--- config.mk ---
export PLATFORM = asap7
export DESIGN_NAME = pipeline_hazard_controller
export DESIGN_NICKNAME = d
export VERILOG_FILES = /design/src/rtl/pipeline_ctrl_pkg.sv /design/src/rtl/hazard_detect_unit.sv /design/src/rtl/pipeline_hazard_controller.sv
export SDC_FILE = /design/constraint.sdc
export NUM_CORES = 1
export LEC_CHECK = 0
export BUFFER_PORTS_ARGS = -buffer_cell BUFx2_ASAP7_75t_R
export CELL_PAD_IN_SITES_DETAIL_PLACEMENT = 0
export CELL_PAD_IN_SITES_GLOBAL_PLACEMENT = 1
export CORE_MARGIN = 3
export CORE_UTILIZATION = 32
export CORNER = TC
export CTS_CLUSTER_SIZE = 30
export DETAILED_ROUTE_END_ITERATION = 16
export GPL_ROUTABILITY_DRIVEN = 0
export HOLD_SLACK_MARGIN = 6.0
export PLACE_DENSITY = 0.71
export SLEW_MARGIN = 25
export SYNTH_ARGS = -nofsm -noshare
export SYNTH_HDL_FRONTEND = slang
export SYNTH_SLANG_ARGS = --single-unit
export TNS_END_PERCENT = 100
--- constraint.sdc ---
# times in ps, capacitances in fF
create_clock -name i_Clk -period 355 [get_ports i_Clk]
set_input_delay 35.5 -clock i_Clk [delete_from_list [all_inputs] [get_ports i_Clk]]
set_output_delay 35.5 -clock i_Clk [all_outputs]
set_load 0.5 [all_outputs]
--- src/rtl/pipeline_ctrl_pkg.sv ---
// Shared definitions for the pipeline hazard controller.
// Holds the FSM state encoding, the register-index width and the default
// parameter values. Both the top level and the hazard detector import it.
package pipeline_ctrl_pkg;

  localparam int REG_W = 4;

  localparam int DEF_FLUSH_CYCLES = 1;
  localparam int DEF_MEM_TIMEOUT  = 64;
  localparam int DEF_CNT_W        = 16;

  typedef enum logic [1:0] {
    ST_RUN      = 2'd0,
    ST_MEM_WAIT = 2'd1,
    ST_FLUSH    = 2'd2
  } state_e;

endpackage

--- src/rtl/hazard_detect_unit.sv ---
// Combinational register-hazard detection.
// Ports:
//   i_Forwarding_Enable  forwarding mode requested
//   i_Src_1/i_Src_2      ID-stage source registers, i_Two_Src qualifies i_Src_2
//   i_Exe_*              EX-stage destination, write-back enable and load flag
//   i_Memory_*           MEM-stage destination and write-back enable
//   o_Hz_Exe/o_Hz_Mem    raw RAW matches against EX and MEM
//   o_Data_Stall         stall request for the ID stage
module hazard_detect_unit
  import pipeline_ctrl_pkg::*;
(
  input  logic             i_Forwarding_Enable,
  input  logic [REG_W-1:0] i_Src_1,
  input  logic [REG_W-1:0] i_Src_2,
  input  logic             i_Two_Src,
  input  logic [REG_W-1:0] i_Exe_Destination,
  input  logic             i_Sig_Exe_Write_Back_Enable,
  input  logic             i_Sig_Exe_Memory_Read,
  input  logic [REG_W-1:0] i_Memory_Destination,
  input  logic             i_Sig_Memory_Write_Back_Enable,
  output logic             o_Hz_Exe,
  output logic             o_Hz_Mem,
  output logic             o_Data_Stall
);

  assign o_Hz_Exe = i_Sig_Exe_Write_Back_Enable &
                    ((i_Src_1 == i_Exe_Destination) |
                     (i_Two_Src & (i_Src_2 == i_Exe_Destination)));

  assign o_Hz_Mem = i_Sig_Memory_Write_Back_Enable &
                    ((i_Src_1 == i_Memory_Destination) |
                     (i_Two_Src & (i_Src_2 == i_Memory_Destination)));

  // With forwarding only a load result in EX cannot be bypassed in time.
  assign o_Data_Stall = i_Forwarding_Enable ? (o_Hz_Exe & i_Sig_Exe_Memory_Read)
                                            : (o_Hz_Exe | o_Hz_Mem);

endmodule

--- src/rtl/pipeline_hazard_controller.sv ---
// Stall/flush sequencer for the 5-stage pipeline.
// Every cycle decides whether IF/ID/EX/MEM advance, freeze, take a bubble or
// get flushed, gates the forwarding enable and keeps stall/flush counters.
// Ports:
//   i_Clk, i_Rst_n           clock, asynchronous active-low reset
//   hazard inputs            forwarded to hazard_detect_unit
//   i_Branch_Taken           taken branch resolved in EX
//   i_Memory_Busy            data memory not ready
//   i_Clear_Counters         synchronous clear of the performance counters
//   o_Freeze_*, o_Bubble_*, o_Flush_IF_ID  pipeline control (same cycle)
//   o_Forwarding_Enable      effective forwarding enable
//   o_Mem_Timeout            sticky memory-timeout flag
//   o_State                  current FSM state
//   o_Stall_Count/o_Flush_Count  saturating counters
module pipeline_hazard_controller
  import pipeline_ctrl_pkg::*;
#(
  parameter int FLUSH_CYCLES = DEF_FLUSH_CYCLES,
  parameter int MEM_TIMEOUT  = DEF_MEM_TIMEOUT,
  parameter int CNT_W        = DEF_CNT_W
) (
  input  logic             i_Clk,
  input  logic             i_Rst_n,
  input  logic             i_Forwarding_Enable,
  input  logic [REG_W-1:0] i_Src_1,
  input  logic [REG_W-1:0] i_Src_2,
  input  logic             i_Two_Src,
  input  logic [REG_W-1:0] i_Exe_Destination,
  input  logic             i_Sig_Exe_Write_Back_Enable,
  input  logic             i_Sig_Exe_Memory_Read,
  input  logic [REG_W-1:0] i_Memory_Destination,
  input  logic             i_Sig_Memory_Write_Back_Enable,
  input  logic             i_Branch_Taken,
  input  logic             i_Memory_Busy,
  input  logic             i_Clear_Counters,
  output logic             o_Freeze_PC,
  output logic             o_Freeze_IF_ID,
  output logic             o_Bubble_ID_EX,
  output logic             o_Flush_IF_ID,
  output logic             o_Freeze_Back_End,
  output logic             o_Forwarding_Enable,
  output logic             o_Mem_Timeout,
  output logic [1:0]       o_State,
  output logic [CNT_W-1:0] o_Stall_Count,
  output logic [CNT_W-1:0] o_Flush_Count
);

  localparam int FC_W   = (FLUSH_CYCLES > 1) ? $clog2(FLUSH_CYCLES + 1) : 1;
  localparam int WAIT_W = $clog2(MEM_TIMEOUT + 1);

  logic hz_exe, hz_mem, data_stall;

  hazard_detect_unit u_hazard (
    .i_Forwarding_Enable           (i_Forwarding_Enable),
    .i_Src_1                       (i_Src_1),
    .i_Src_2                       (i_Src_2),
    .i_Two_Src                     (i_Two_Src),
    .i_Exe_Destination             (i_Exe_Destination),
    .i_Sig_Exe_Write_Back_Enable   (i_Sig_Exe_Write_Back_Enable),
    .i_Sig_Exe_Memory_Read         (i_Sig_Exe_Memory_Read),
    .i_Memory_Destination          (i_Memory_Destination),
    .i_Sig_Memory_Write_Back_Enable(i_Sig_Memory_Write_Back_Enable),
    .o_Hz_Exe                      (hz_exe),
    .o_Hz_Mem                      (hz_mem),
    .o_Data_Stall                  (data_stall)
  );

  state_e            state_q, state_d, ret_state_q, ret_state_d, eff_state;
  logic [FC_W-1:0]   flush_cnt_q, flush_cnt_d;
  logic [WAIT_W-1:0] wait_cnt_q, wait_cnt_d;
  logic              timeout_q, timeout_d;
  logic [CNT_W-1:0]  stall_cnt_q, stall_cnt_d, flush_evt_q, flush_evt_d;
  logic              freeze_pc, freeze_if_id, bubble, flush, freeze_back, honour;

  always_comb begin
    // Releasing MEM_WAIT evaluates the cycle as the state it interrupted.
    eff_state = state_q;
    if (state_q == ST_MEM_WAIT && !i_Memory_Busy) eff_state = ret_state_q;

    state_d      = state_q;
    ret_state_d  = ret_state_q;
    flush_cnt_d  = flush_cnt_q;
    wait_cnt_d   = wait_cnt_q;
    freeze_pc    = 1'b0;
    freeze_if_id = 1'b0;
    bubble       = 1'b0;
    flush        = 1'b0;
    freeze_back  = 1'b0;
    honour       = 1'b0;

    if (i_Memory_Busy) begin
      freeze_pc    = 1'b1;
      freeze_if_id = 1'b1;
      freeze_back  = 1'b1;
      if (state_q != ST_MEM_WAIT) begin
        state_d     = ST_MEM_WAIT;
        ret_state_d = state_q;
        wait_cnt_d  = WAIT_W'(1);
      end else if (wait_cnt_q != WAIT_W'(MEM_TIMEOUT)) begin
        wait_cnt_d = wait_cnt_q + WAIT_W'(1);
      end
    end else if ((eff_state == ST_RUN && i_Branch_Taken) || eff_state == ST_FLUSH) begin
      flush  = 1'b1;
      bubble = 1'b1;
      if (i_Branch_Taken) begin
        // A new branch (also inside FLUSH) restarts the flush window.
        honour      = 1'b1;
        flush_cnt_d = FC_W'(FLUSH_CYCLES - 1);
        state_d     = (FLUSH_CYCLES > 1) ? ST_FLUSH : ST_RUN;
      end else begin
        flush_cnt_d = flush_cnt_q - FC_W'(1);
        state_d     = (flush_cnt_q == FC_W'(1)) ? ST_RUN : ST_FLUSH;
      end
    end else begin
      state_d = ST_RUN;
      if (data_stall) begin
        freeze_pc    = 1'b1;
        freeze_if_id = 1'b1;
        bubble       = 1'b1;
      end
    end

    timeout_d = timeout_q | (i_Memory_Busy & (wait_cnt_d == WAIT_W'(MEM_TIMEOUT)));

    stall_cnt_d = stall_cnt_q;
    if (i_Clear_Counters)                      stall_cnt_d = '0;
    else if (freeze_pc && stall_cnt_q != '1)   stall_cnt_d = stall_cnt_q + CNT_W'(1);

    flush_evt_d = flush_evt_q;
    if (i_Clear_Counters)                      flush_evt_d = '0;
    else if (honour && flush_evt_q != '1)      flush_evt_d = flush_evt_q + CNT_W'(1);
  end

  always_ff @(posedge i_Clk or negedge i_Rst_n) begin
    if (!i_Rst_n) begin
      state_q     <= ST_RUN;
      ret_state_q <= ST_RUN;
      flush_cnt_q <= '0;
      wait_cnt_q  <= '0;
      timeout_q   <= 1'b0;
      stall_cnt_q <= '0;
      flush_evt_q <= '0;
    end else begin
      state_q     <= state_d;
      ret_state_q <= ret_state_d;
      flush_cnt_q <= flush_cnt_d;
      wait_cnt_q  <= wait_cnt_d;
      timeout_q   <= timeout_d;
      stall_cnt_q <= stall_cnt_d;
      flush_evt_q <= flush_evt_d;
    end
  end

  // Control outputs are combinational, so they are forced low during reset.
  assign o_Freeze_PC         = freeze_pc    & i_Rst_n;
  assign o_Freeze_IF_ID      = freeze_if_id & i_Rst_n;
  assign o_Bubble_ID_EX      = bubble       & i_Rst_n;
  assign o_Flush_IF_ID       = flush        & i_Rst_n;
  assign o_Freeze_Back_End   = freeze_back  & i_Rst_n;
  assign o_Forwarding_Enable = i_Forwarding_Enable & (state_q != ST_MEM_WAIT) & i_Rst_n;
  assign o_Mem_Timeout       = timeout_q;
  assign o_State             = state_q;
  assign o_Stall_Count       = stall_cnt_q;
  assign o_Flush_Count       = flush_evt_q;

endmodule

# ---- Word level (Yosys, flattened, before mapping)
# Cells that the tools add are included.
dict set report word_totals {
  inputBits 26
  reg_bits 45
  wordCells 77
  output_inout_bits 41
}
dict set report classes {
  bitwise_logic 17
  addsub 4
  reduce_logical 11
  n_mux 26
  eq_ne 12
}
# op count
set op_table {}
lappend op_table {{2-to-1 mux 16 bit} 4}
lappend op_table {{adder 16 x 1 -> 16 bit (second input constant)} 2}
lappend op_table {{!= test 16 bit (second input constant)} 2}
lappend op_table {{2-to-1 mux 7 bit} 3}
lappend op_table {{== test 4 bit} 4}
lappend op_table {{2-to-1 mux 1 bit} 13}
lappend op_table {{bitwise AND 1 bit} 12}
lappend op_table {{2-to-1 mux 2 bit} 6}
lappend op_table {{adder 7 x 1 -> 7 bit (second input constant)} 1}
lappend op_table {{== test 7 bit (second input constant)} 1}
lappend op_table {{!= test 7 bit (second input constant)} 1}
lappend op_table {{logical AND 1 bit} 4}
lappend op_table {{!= test 2 x 1 -> 1 bit (second input constant)} 2}
lappend op_table {{bitwise OR 1 bit} 4}
lappend op_table {{AND reduction 2 bit} 2}
lappend op_table {{nonzero test 2 bit} 2}
lappend op_table {{== test 2 x 1 -> 1 bit (second input constant)} 1}
lappend op_table {{== test 2 bit (second input constant)} 1}
lappend op_table {{zero test 2 bit} 1}
lappend op_table {{zero test 1 bit} 1}
lappend op_table {{logical OR 1 bit} 1}
lappend op_table {{inverter 1 bit} 1}
lappend op_table {{subtractor 1 bit (second input constant)} 1}

# ---- Logic depth before layout (Yosys ltp)
# Gate-level depths: netlist of the first run.
dict set report depth {
  word_depth 12
  mapped_depth 7
  depth_no_buf 6
}

# ---- Cells and area by module
# From an unflattened synthesis of the first run, not the netlist that was laid out.
dict set report hier_totals {
  hier_cells 299
  hier_area_um2 41.640
}
# mod instances seq_area_each_um2 area_each_um2 cells_each
set by_module_without_submodules {}
lappend by_module_without_submodules {pipeline_hazard_controller 1 17.059 37.835 270}
lappend by_module_without_submodules {hazard_detect_unit 1 0.000 3.805 29}

# ---- Worst setup path after synthesis of the first run
# OpenSTA, ideal clock, no wires.
dict set report synth_path {
  kind {flip-flop to flip-flop}
  from {register stall_cnt_q[0] (netlist: o_Stall_Count[0])}
  to {register stall_cnt_q[12] (netlist: o_Stall_Count[12])}
  arrival_time_ps 304.4
  synth_period_minus_slack_ps 324.3
  slack_ps 30.7
  t_required_ps 335.0
  path_stages_with_launch 8
  setup_time_ps 20.0
  path_buffers 1
  path_cell_list {DFFASRHQNx1 OR5x2 OR3x1 OR4x2 BUFx6f AND3x1 NAND2x1 AND3x2}
}
dict set report synth_via {
  elab_chain_len 3
  elab_cells_between_ends 6
  cone_classes {add/sub (1); eq/ne (1); mux (2); reduce/logical (2)}
}
# item line_no
set synth_lines {}
lappend synth_lines {{start: declaration} pipeline_hazard_controller.sv:72} ;# logic [CNT_W-1:0] stall_cnt_q, stall_cnt_d, flush_evt_q, flush_evt_d;
lappend synth_lines {{start signal: assignment} pipeline_hazard_controller.sv:149} ;# stall_cnt_q <= stall_cnt_d;
lappend synth_lines {{adder 16 x 1 -> 16 bit / != test 16 bit (equally long branches)} pipeline_hazard_controller.sv:127} ;# else if (freeze_pc && stall_cnt_q != '1) stall_cnt_d = stall_cnt_q + CNT_W'(1);
lappend synth_lines {{2-to-1 mux 16 bit / logical AND 1 bit (equally long branches)} pipeline_hazard_controller.sv:127}
lappend synth_lines {{2-to-1 mux 16 bit / nonzero test 2 bit (equally long branches)} -}
# Parallel ways exist; a longest one is shown, timed or not. The select of a mux whose other input is x is not followed.
# A chain may end at the register's enable or synchronous reset.

# ---- Worst setup path after layout of the first run
dict set report layout_path {
  from {register state_q[1] (netlist: o_State[1])}
  to {output port o_Freeze_IF_ID}
}
dict set report layout_via {
  elab_chain_len 9
  elab_cells_between_ends 10
  cone_classes {eq/ne (2); mux (3); bitwise (1); reduce/logical (4)}
}
# item line_no
set layout_lines {}
lappend layout_lines {{start: declaration} pipeline_hazard_controller.sv:68} ;# state_e state_q, state_d, ret_state_q, ret_state_d, eff_state;
lappend layout_lines {{start signal: assignment} pipeline_hazard_controller.sv:144} ;# state_q <= state_d;
lappend layout_lines {{== test 2 x 1 -> 1 bit} pipeline_hazard_controller.sv:78} ;# if (state_q == ST_MEM_WAIT && !i_Memory_Busy) eff_state = ret_state_q;
lappend layout_lines {{logical AND 1 bit} pipeline_hazard_controller.sv:78}
lappend layout_lines {{2-to-1 mux 2 bit *} pipeline_hazard_controller.sv:78}
lappend layout_lines {{zero test 2 bit} pipeline_hazard_controller.sv:102} ;# end else if ((eff_state == ST_RUN && i_Branch_Taken) || eff_state == ST_FLUSH) begin
lappend layout_lines {{logical AND 1 bit} pipeline_hazard_controller.sv:102}
lappend layout_lines {{logical OR 1 bit *} pipeline_hazard_controller.sv:102}
lappend layout_lines {{2-to-1 mux 1 bit *} pipeline_hazard_controller.sv:102}
lappend layout_lines {{2-to-1 mux 1 bit *} pipeline_hazard_controller.sv:91} ;# if (i_Memory_Busy) begin
lappend layout_lines {{bitwise AND 1 bit *} pipeline_hazard_controller.sv:156} ;# assign o_Freeze_IF_ID = freeze_if_id & i_Rst_n;
lappend layout_lines {{end: declaration} pipeline_hazard_controller.sv:37} ;# output logic o_Freeze_IF_ID,
# Every way passes the cells marked *; elsewhere a longest branch is shown, timed or not.

==> impl_metrics.csv, run 1 <==
group,metric,value,unit
timing,tns,0,ps
timing,fin_crit,335.5,ps
timing,setup_viol,0,
critical_path,cp.required,320,ps
synth,ys_async_sr_fraction,100.0,%
place,dp.final_hpwl,795.7,um
cells_and_area,antenna_cells,0,
pwr,combPwrFrac,26.2,%
synth,synth_area_leader_cell,"DFFASRHQNx1",
route,drt_iter0_markers,63,
synth,synth_warnings,1,
grt,grt_first_pass_wirelength,1534,um
floorplan,pin_count,67,
cells_and_area,drive_above_1_share,37.88,%
timing,final_hold_viol_count,0,
timing,rsz0062_at_grt,"false",
critical_path,reg2reg_from,"o_Stall_Count[1]",
critical_path,worst-path-max-fanout,16,
critical_path,crit_arrival,300,ps
critical_path,r2r_end,"o_Stall_Count[4]",
pwr,p_leak,39.21,nW
timing,drv_slew,0,
cts,clockRootBuffer,"BUFx4",
hold_path,hold_path_class,"primary input to async pin",
critical_path,crit_path_end_kind,"output pin",
grt,grt_overflow,0,
route,dr.pass1.iters,4,
timing,slew_headroom,64.24,%
floorplan,die_area,301.2,sq um
cts,clock_latency,58,ps
synth,netlist.area_leader.share,41.34,%
pwr,p_sw,0.08679,mW
grt,grt_pass1_vias,2866,
cells_and_area,syn2layout_area_growth,25.20,%
cts,cts_tree,"built",
floorplan,die_w,17.36,um
job,cap_viol_max_count,0,
synth,syn_inst,302,
grt,grt_max_degree,28,
route,wl_m3,423,um
pwr,irDropWorstVdd,2186,uV
status,outcome,"finished clean",
route,vias,3107,
route,wirelength,985,um
pwr,power_frac_seq,41.5,%
grt,grtUsageTotal,3.949,%
synth,syn_area,41.26,sq um
cts,cts_buffers,5,
synth,synthDistinctLibCells,34,
synth,yosys_most_used_dff,"DFFASRHQNx1",
cts,path_clk_slew,25,ps
floorplan,initial_core_util,33.03,%
cts,clockBufferDepth,2,
floorplan,rows,41,
timing,max_freq,2981,MHz
floorplan,fp.dieH,17.36,um
route,drt-wirelength-per-cell,1.943,um
pwr,p_int,0.1607,mW
cts,htreeDepth,2,
critical_path,reg2reg_depth,6,
timing,clock_skew,3.385,ps
pwr,switching_share,35.07,%
synth,ys_top_cells_by_area,"DFFASRHQNx1 41%, XNOR2x2 8.9%, INVx1 5.1%",
route,route.m4.wl,177,um
place,placement.io_buffers,66,
route,wl_m2,351,um
critical_path,critical_path_class,"flip-flop to output pin",
route,viasPerCell,6.128,
synth,syn_area_per_cell,0.1366,sq um
critical_path,startpoint_type,"flip-flop",
pwr,power_density,4791,nW/um^2
synth,synth-seq-cells,45,
route,ant_nets,0,
timing,timing.final.crit_share,94.50,%
critical_path,rrSetupSlack,20,ps
floorplan,coreArea,124.9,sq um
route,drc_errors,0,
cts,clkSinkCount,45,
timing,whs,4.821,ps
cells_and_area,final_util,41.35,%
timing,worst_pin_slew,114.4,ps
synth,ys_seq_area_share,41.34,%
pwr,p_clk_share,32.3,%
cells_and_area,nets,450,
[critical path: stages (launching register included)]
cell and delay [ps]:
DFFASRHQNx1 68, AND2x2 32, OAI21x1 20, OR2x6 36, OA31x2 39, AND2x2 25, BUFx2 19
[Yosys cell counts, types with 2 or more instances]
cell type	n
INVx1	48
DFFASRHQNx1	45
AO21x1	23
XNOR2x2	23
NAND2x1	18
AND3x1	17
AND2x2	14
OR3x1	14
AND4x1	11
OR4x1	10
AND3x2	9
BUFx2	9
OAI21x1	8
NOR2x1	7
AOI21x1	6
OA211x2	6
AND4x2	5
OA21x2	5
OR2x2	4
AND5x1	2
AO22x1	2
NOR3x1	2
OR5x1	2
XNOR2x1	2
[area by class of cell]
cell class | count | area, sq um
clock buffers | 8 | 0.7290
fillers | 640 | 73.28
inverters | 48 | 2.100
multi-input cells | 197 | 21.26
flip-flops and latches | 45 | 17.06
well taps | 82 | 2.391
tie cells | 45 | 1.968
repair buffers | 82 | 6.153
[metrics by stage]
stage	instances	setup WS, ps	instance area, sq um	power [mW]
2_1_floorplan	346	30.67	43.19	0.1501
6_report	507	19.54	51.66	0.2475
4_1_cts	506	5.052	51.57	0.2505
3_3_place_gp	493	30.05	50.37	0.1687
5_1_grt	507	6.691	51.66	0.2594
3_5_place_dp	493	25.52	50.37	0.1689
[worst max path at each step]
stage,start,cells after the start,endpoint,slack [ps]
floorplan,o_Stall_Count[0],7,o_Stall_Count[12],31
finish,o_State[1],6,o_Freeze_IF_ID,20
global route,o_State[1],6,o_Freeze_IF_ID,7
CTS,o_State[1],6,o_Freeze_IF_ID,5
detailed placement,o_Stall_Count[1],6,o_Stall_Count[4],26
global placement,o_Stall_Count[1],6,o_Stall_Count[4],30
[registers in the layout, indices dropped and copies added (netlist names)]
| register | flops |
|---|---|
| flush_cnt_q | 1 |
| o_Flush_Count | 16 |
| o_Mem_Timeout | 1 |
| o_Stall_Count | 16 |
| o_State | 2 |
| ret_state_q | 2 |
| wait_cnt_q | 7 |
[power by group through the flow]
stage                     clock, mW  combinational (mW)  sequential, mW
after global routing         0.0869              0.0695           0.103
after CTS                    0.0826              0.0651           0.103
after detailed placement          0              0.0629           0.106
final                        0.0800              0.0649           0.103
after global placement            0              0.0627           0.106
after floorplan                   0              0.0447           0.105
[timing repair]
| item | in CTS | in global routing |
|---|---|---|
| hold endpoints to repair | 22 | 0 |
| setup buffers | 1 | 1 |
| gates resized for setup | 1 | 0 |
| endpoints found under the setup margin | 2 | 2 |
| hold buffers | 4 | 0 |
[kinds of logic (layout without fill, tap and decap cells)]
kind of cell              Yosys count  count (layout)  synth area share, %
DFF                                45              45                41.34
buffers and inverters              59             138                7.244
xor gates and xnor gates           25              25                9.788
other                               1              45               0.1060
and+or+nand+nor                   119             119                27.67
AOI/OAI and AO/OA                  53              53                13.85
[routing by layer]
metal,track usage (%),share of wire (%)
M2,8.001,36
M3,6.946,43
M4,3.383,18
M5,1.226,3.2
M6,0,0
M7,0,0
[cells in the final DEF (no fill, tap or decap), types with 3 or more instances in the layout]
master,n
AND2x2,14
AND3x1,17
AND3x2,9
AND4x1,11
AND4x2,5
AO21x1,23
AOI21x1,6
BUFx2,73
BUFx3,12
BUFx4,5
DFFASRHQNx1,45
INVx1,48
NAND2x1,18
NOR2x1,7
OA211x2,6
OA21x2,5
OAI21x1,8
OR2x2,3
OR3x1,14
OR4x1,10
TIEHIx1,45
XNOR2x2,23
No activity file was read; power rests on OpenSTA's default activity.
==> run 2: changes to the inputs <==
==> constraint.sdc (replaced) <==
# times in ps, capacitances in fF
create_clock -name i_Clk -period 355 [get_ports i_Clk]
set_input_delay 35.5 -clock i_Clk [delete_from_list [all_inputs] [get_ports i_Clk]]
set_output_delay 35.5 -clock i_Clk [all_outputs]
set_load 1 [all_outputs]
==> impl_metrics.csv, run 2 (synthesis gave the netlist of run 1 again) <==
group,metric,value,unit
status,outcome,"finished clean",
grt,grt_first_pass_wirelength,1543,um
critical_path,crit_chain,"OA211x2 -> OR2x4 -> OA31x2 -> AND2x2 -> BUFx2",
pwr,power_density,4890,nW/um^2
critical_path,startpoint_type,"flip-flop",
critical_path,worst-path-max-fanout,16,
cts,clkSinkCount,45,
floorplan,die_w,17.36,um
route,drc_errors,0,
floorplan,coreArea,124.9,sq um
cts,cts_tree,"built",
pwr,irDropWorstVdd,2276,uV
critical_path,slowest_stage,"DFFASRHQNx1",
cells_and_area,nets,454,
critical_path,crit_arrival,303,ps
cells_and_area,syn2layout_area_growth,25.97,%
cells_and_area,final_util,41.60,%
cells_and_area,final_area,51.98,sq um
route,ant_nets,0,
cts,htreeDepth,2,
timing,timing.final.crit_share,95.23,%
timing,max_freq,2958,MHz
route,wirelength,999,um
job,cap_viol_max_count,0,
critical_path,crit_path_end_kind,"output pin",
cells_and_area,antenna_cells,0,
timing,drv_slew,0,
floorplan,die_area,301.2,sq um
route,wl_m3,431,um
critical_path,cpPeakStageDelay,72,ps
cts,clock_latency,58,ps
cells_and_area,drive_above_1_share,38.32,%
floorplan,initial_core_util,33.03,%
timing,slew_headroom,65.11,%
timing,clock_skew,3.781,ps
place,dp_slack,27.03,ps
floorplan,rows,41,
route,vias,3156,
route,wl_m2,359,um
timing,worst_pin_slew,111.7,ps
timing,setup_viol,0,
grt,grt_overflow,0,
floorplan,pin_count,67,
cells_and_area,final_common_cell,"BUFx2",
route,viasPerCell,6.188,
critical_path,crit_family,"compound AO/OA/AOI/OAI gates",
critical_path,critical_path_class,"flip-flop to output pin",
grt,grtUsageTotal,4.001,%
floorplan,fp.dieH,17.36,um
cells_and_area,final_cell_mix,"71 x BUFx2, 48 x INVx1, 45 x DFFASRHQNx1, 45 x TIEHIx1",
timing,fin_crit,338.1,ps
timing,fin_ws,16.94,ps
timing,whs,6.430,ps
place,placement.io_buffers,66,
pwr,p_leak,39.63,nW
route,dr.pass1.iters,2,
route,drt_iter0_markers,57,
cts,clockRootBuffer,"BUFx4",
critical_path,cp_num_buf_inv,1,
timing,final_hold_viol_count,0,
critical_path,rrSetupSlack,22,ps
timing,rsz0062_at_grt,"false",
timing,tns,0,ps
cts,path_clk_slew,24,ps
route,route.m4.wl,173,um
critical_path,cp.required,320,ps
cts,clockBufferDepth,2,
place,dp.final_hpwl,799.6,um
route,drt-wirelength-per-cell,1.959,um
grt,grt_pass1_vias,2910,
cts,cts_buffers,5,
grt,grt_max_degree,28,
place,dpl_cell_area,50.37,sq um
hold_path,hold_path_class,"primary input to async pin",
run 2: cell count changes in the layout (fill, tap and decap cells not counted), sizes merged:
cell and change:
BUF +3
run 2: final timing paths:
path / from / to / depth (start not counted)
worst min-delay path: i_Rst_n / flush_cnt_q / 2
worst max-delay path: o_State[0] / o_Freeze_IF_ID / 5
min in group i_Clk: i_Branch_Taken / o_State[1] / 3
worst min register to register: o_Mem_Timeout / o_Mem_Timeout / 1
max in group asynchronous: i_Rst_n / o_Stall_Count[9] / 3
worst max register to register: o_Stall_Count[1] / o_Stall_Count[4] / 6
run 2: final cells by class:
cell class                      instances  area (sq um)
Fill cell                             666         72.96
Clock buffer                            7        0.7582
Tie cell                               45         1.968
Sequential cell                        45         17.06
Inverter                               48         2.100
Timing Repair Buffer                   86         6.503
Tap cell                               82         2.391
Multi-Input combinational cell        197         21.20
run 2: per-stage QoR:
stage / power [mW] / cells
5_1_grt: 0.2655 / 510
2_1_floorplan: 0.1507 / 346
6_report: 0.2542 / 510
3_5_place_dp: 0.1695 / 493
4_1_cts: 0.2554 / 508
3_3_place_gp: 0.1692 / 493
run 2: power by group:
| part | internal [mW] | switching, mW | total, mW |
|---|---|---|---|
| clock network | 0.0378 | 0.0472 | 0.0850 |
| logic | 0.0306 | 0.0360 | 0.0666 |
| registers | 0.0970 | 0.00564 | 0.103 |
run 2: routing by layer:
metal,vias up,GRT usage [%],share of wire (%)
M7,-,0,0
M6,0,0,0
M5,0,1.186,3.4
M4,25,3.383,17
M3,178,7.153,43
M2,1729,8.054,36
M1,1224,-,-
run 2: repair_timing:
| item | 4_1_cts | 5_1_grt |
|---|---|---|
| endpoints found under the setup margin | 2 | 2 |
| hold buffers | 4 | 0 |
| setup buffers | 4 | 2 |
| hold endpoints to repair | 22 | 0 |
| resized for setup | 0 | 1 |
run 2: worst reg2reg max path, stage delays in order (launching register included):
cell and delay, ps:
DFFASRHQNx1 70, OR5x2 57, OR3x1 33, OR4x2 69, AND5x1 46, AO21x1 21
OA211x2 34
==> run 3: changes to the inputs <==
- REMOVE_ABC_BUFFERS: not set -> 1
==> impl_metrics.csv, run 3 (synthesis gave the netlist of run 1 again) <==
group,metric,value,unit
route,vias,3126,
timing,setup_viol,0,
timing,rsz0062_at_grt,"false",
critical_path,crit_path_end,"o_Freeze_IF_ID",
cells_and_area,multi_input_area,21.26,sq um
cts,clockBufferDepth,2,
cells_and_area,seq_area,17.06,sq um
critical_path,crit_path_end_kind,"output pin",
timing,max_freq,2999,MHz
cells_and_area,nFillCells,676,
cts,cts_buffers,5,
pwr,power_density,4879,nW/um^2
grt,grt_first_pass_wirelength,1544,um
grt,grt_max_degree,28,
route,dr.pass1.iters,4,
critical_path,reg2reg_depth,6,
floorplan,rows,41,
critical_path,rrSetupSlack,23,ps
route,ant_nets,0,
route,drt-wirelength-per-cell,1.964,um
critical_path,crit_arrival,298,ps
timing,drv_slew,0,
critical_path,crit_start,"o_State[1]",
timing,worst_pin_slew,104.6,ps
cells_and_area,final_util,41.43,%
cells_and_area,final_cell_mix,"72 x BUFx2, 48 x INVx1, 45 x DFFASRHQNx1, 45 x TIEHIx1",
floorplan,initial_core_util,33.03,%
cells_and_area,drive_above_1_share,37.88,%
pwr,irDropWorstVdd,2528,uV
cells_and_area,nets,451,
critical_path,cp.required,320,ps
place,dp.final_hpwl,792.3,um
cells_and_area,final_common_cell,"BUFx2",
critical_path,reg2reg_from,"o_Stall_Count[1]",
floorplan,fp.dieH,17.36,um
floorplan,die_area,301.2,sq um
floorplan,die_w,17.36,um
cts,cts_tree,"built",
cts,htreeDepth,2,
floorplan,coreArea,124.9,sq um
critical_path,worst-path-max-fanout,16,
cts,clockRootBuffer,"BUFx4",
cells_and_area,syn2layout_area_growth,25.44,%
timing,clock_skew,4.638,ps
pwr,p_leak,39.38,nW
cells_and_area,antenna_cells,0,
cts,clkSinkCount,45,
grt,grtUsageTotal,3.952,%
critical_path,startpoint_type,"flip-flop",
grt,grt_pass1_vias,2919,
route,wirelength,996,um
route,drt_iter0_markers,52,
floorplan,pin_count,67,
grt,grt_overflow,0,
timing,final_hold_viol_count,0,
route,viasPerCell,6.166,
timing,timing.final.crit_share,93.93,%
timing,slew_headroom,67.32,%
timing,tns,0,ps
critical_path,critical_path_class,"flip-flop to output pin",
cts,clock_latency,59,ps
route,drc_errors,0,
critical_path,r2r_end,"o_Stall_Count[4]",
hold_path,hold_path_class,"primary input to flip-flop",
job,cap_viol_max_count,0,
place,placement.io_buffers,66,
status,outcome,"finished clean",
timing,fin_crit,333.5,ps
cts,path_clk_slew,26,ps
## run 3: cell types whose count changed in the layout (fill, tap and decap cells not counted), sizes merged
| cell | change |
|---|---|
| BUF | -3 |
## run 3: layout make-up
class                           instances  share of cell area (%)
Multi-Input combinational cell        197                   41.07
Sequential cell                        45                   32.96
Timing Repair Buffer                   83                   12.03
Tap cell                               82                   4.620
Inverter                               48                   4.056
Tie cell                               45                   3.803
Clock buffer                            7                   1.465
## run 3: where the power goes
part           switching, mW  total, mW  internal, mW
Clock                 0.0465     0.0843        0.0378
Combinational         0.0357     0.0656        0.0300
Sequential           0.00555      0.103        0.0970
## run 3: how the worst min path moves through the flow
stage,start,to,slack (ps),cells past startpoint
2_1_floorplan,i_Rst_n,flush_cnt_q,14,0
3_3_place_gp,i_Rst_n,o_Stall_Count[6],54,1
3_5_place_dp,i_Rst_n,o_Stall_Count[6],54,1
4_1_cts,i_Memory_Busy,o_State[0],7,2
5_1_grt,i_Memory_Busy,o_State[0],8,2
6_report,i_Memory_Busy,o_State[0],7,2
## run 3: per-stage QoR
step / instances / power (mW) / setup slack, ps / instance area [sq um] / hold slack (ps)
global route: 507 / 0.2626 / 12.85 / 51.76 / 8.282
global placement: 492 / 0.1686 / 30.68 / 50.29 / 54.45
CTS: 507 / 0.2544 / 6.789 / 51.67 / 6.623
finish: 507 / 0.2525 / 21.55 / 51.76 / 7.091
detailed placement: 492 / 0.1687 / 27.72 / 50.29 / 54.29
floorplan: 335 / 0.1476 / 21.43 / 42.30 / 14.34
## run 3: routing by layer
layer | part of all wire, % | wire, um | global-route usage [%] | up-vias
M4 | 15 | 154 | 3.318 | 37
M2 | 37 | 370 | 8.013 | 1720
M3 | 44 | 435 | 7.104 | 151
M7 | 0 | 0 | 0 | -
M1 | - | - | - | 1218
M6 | 0 | 0 | 0 | 0
M5 | 3.6 | 36 | 1.081 | 0
## run 3: worst max-delay path, cell delays in order, from the launching register on
cell and delay [ps]:
DFFASRHQNx1 68, AND2x2 32, OAI21x1 21, OR2x6 35, OA31x2 38, AND2x2 25
BUFx2 19
## run 3: what timing repair did
item,in CTS,in global routing
setup buffers,3,0
resized for setup,0,1
hold buffers,5,0
endpoints found under the setup margin,2,2
hold endpoints to repair,21,0
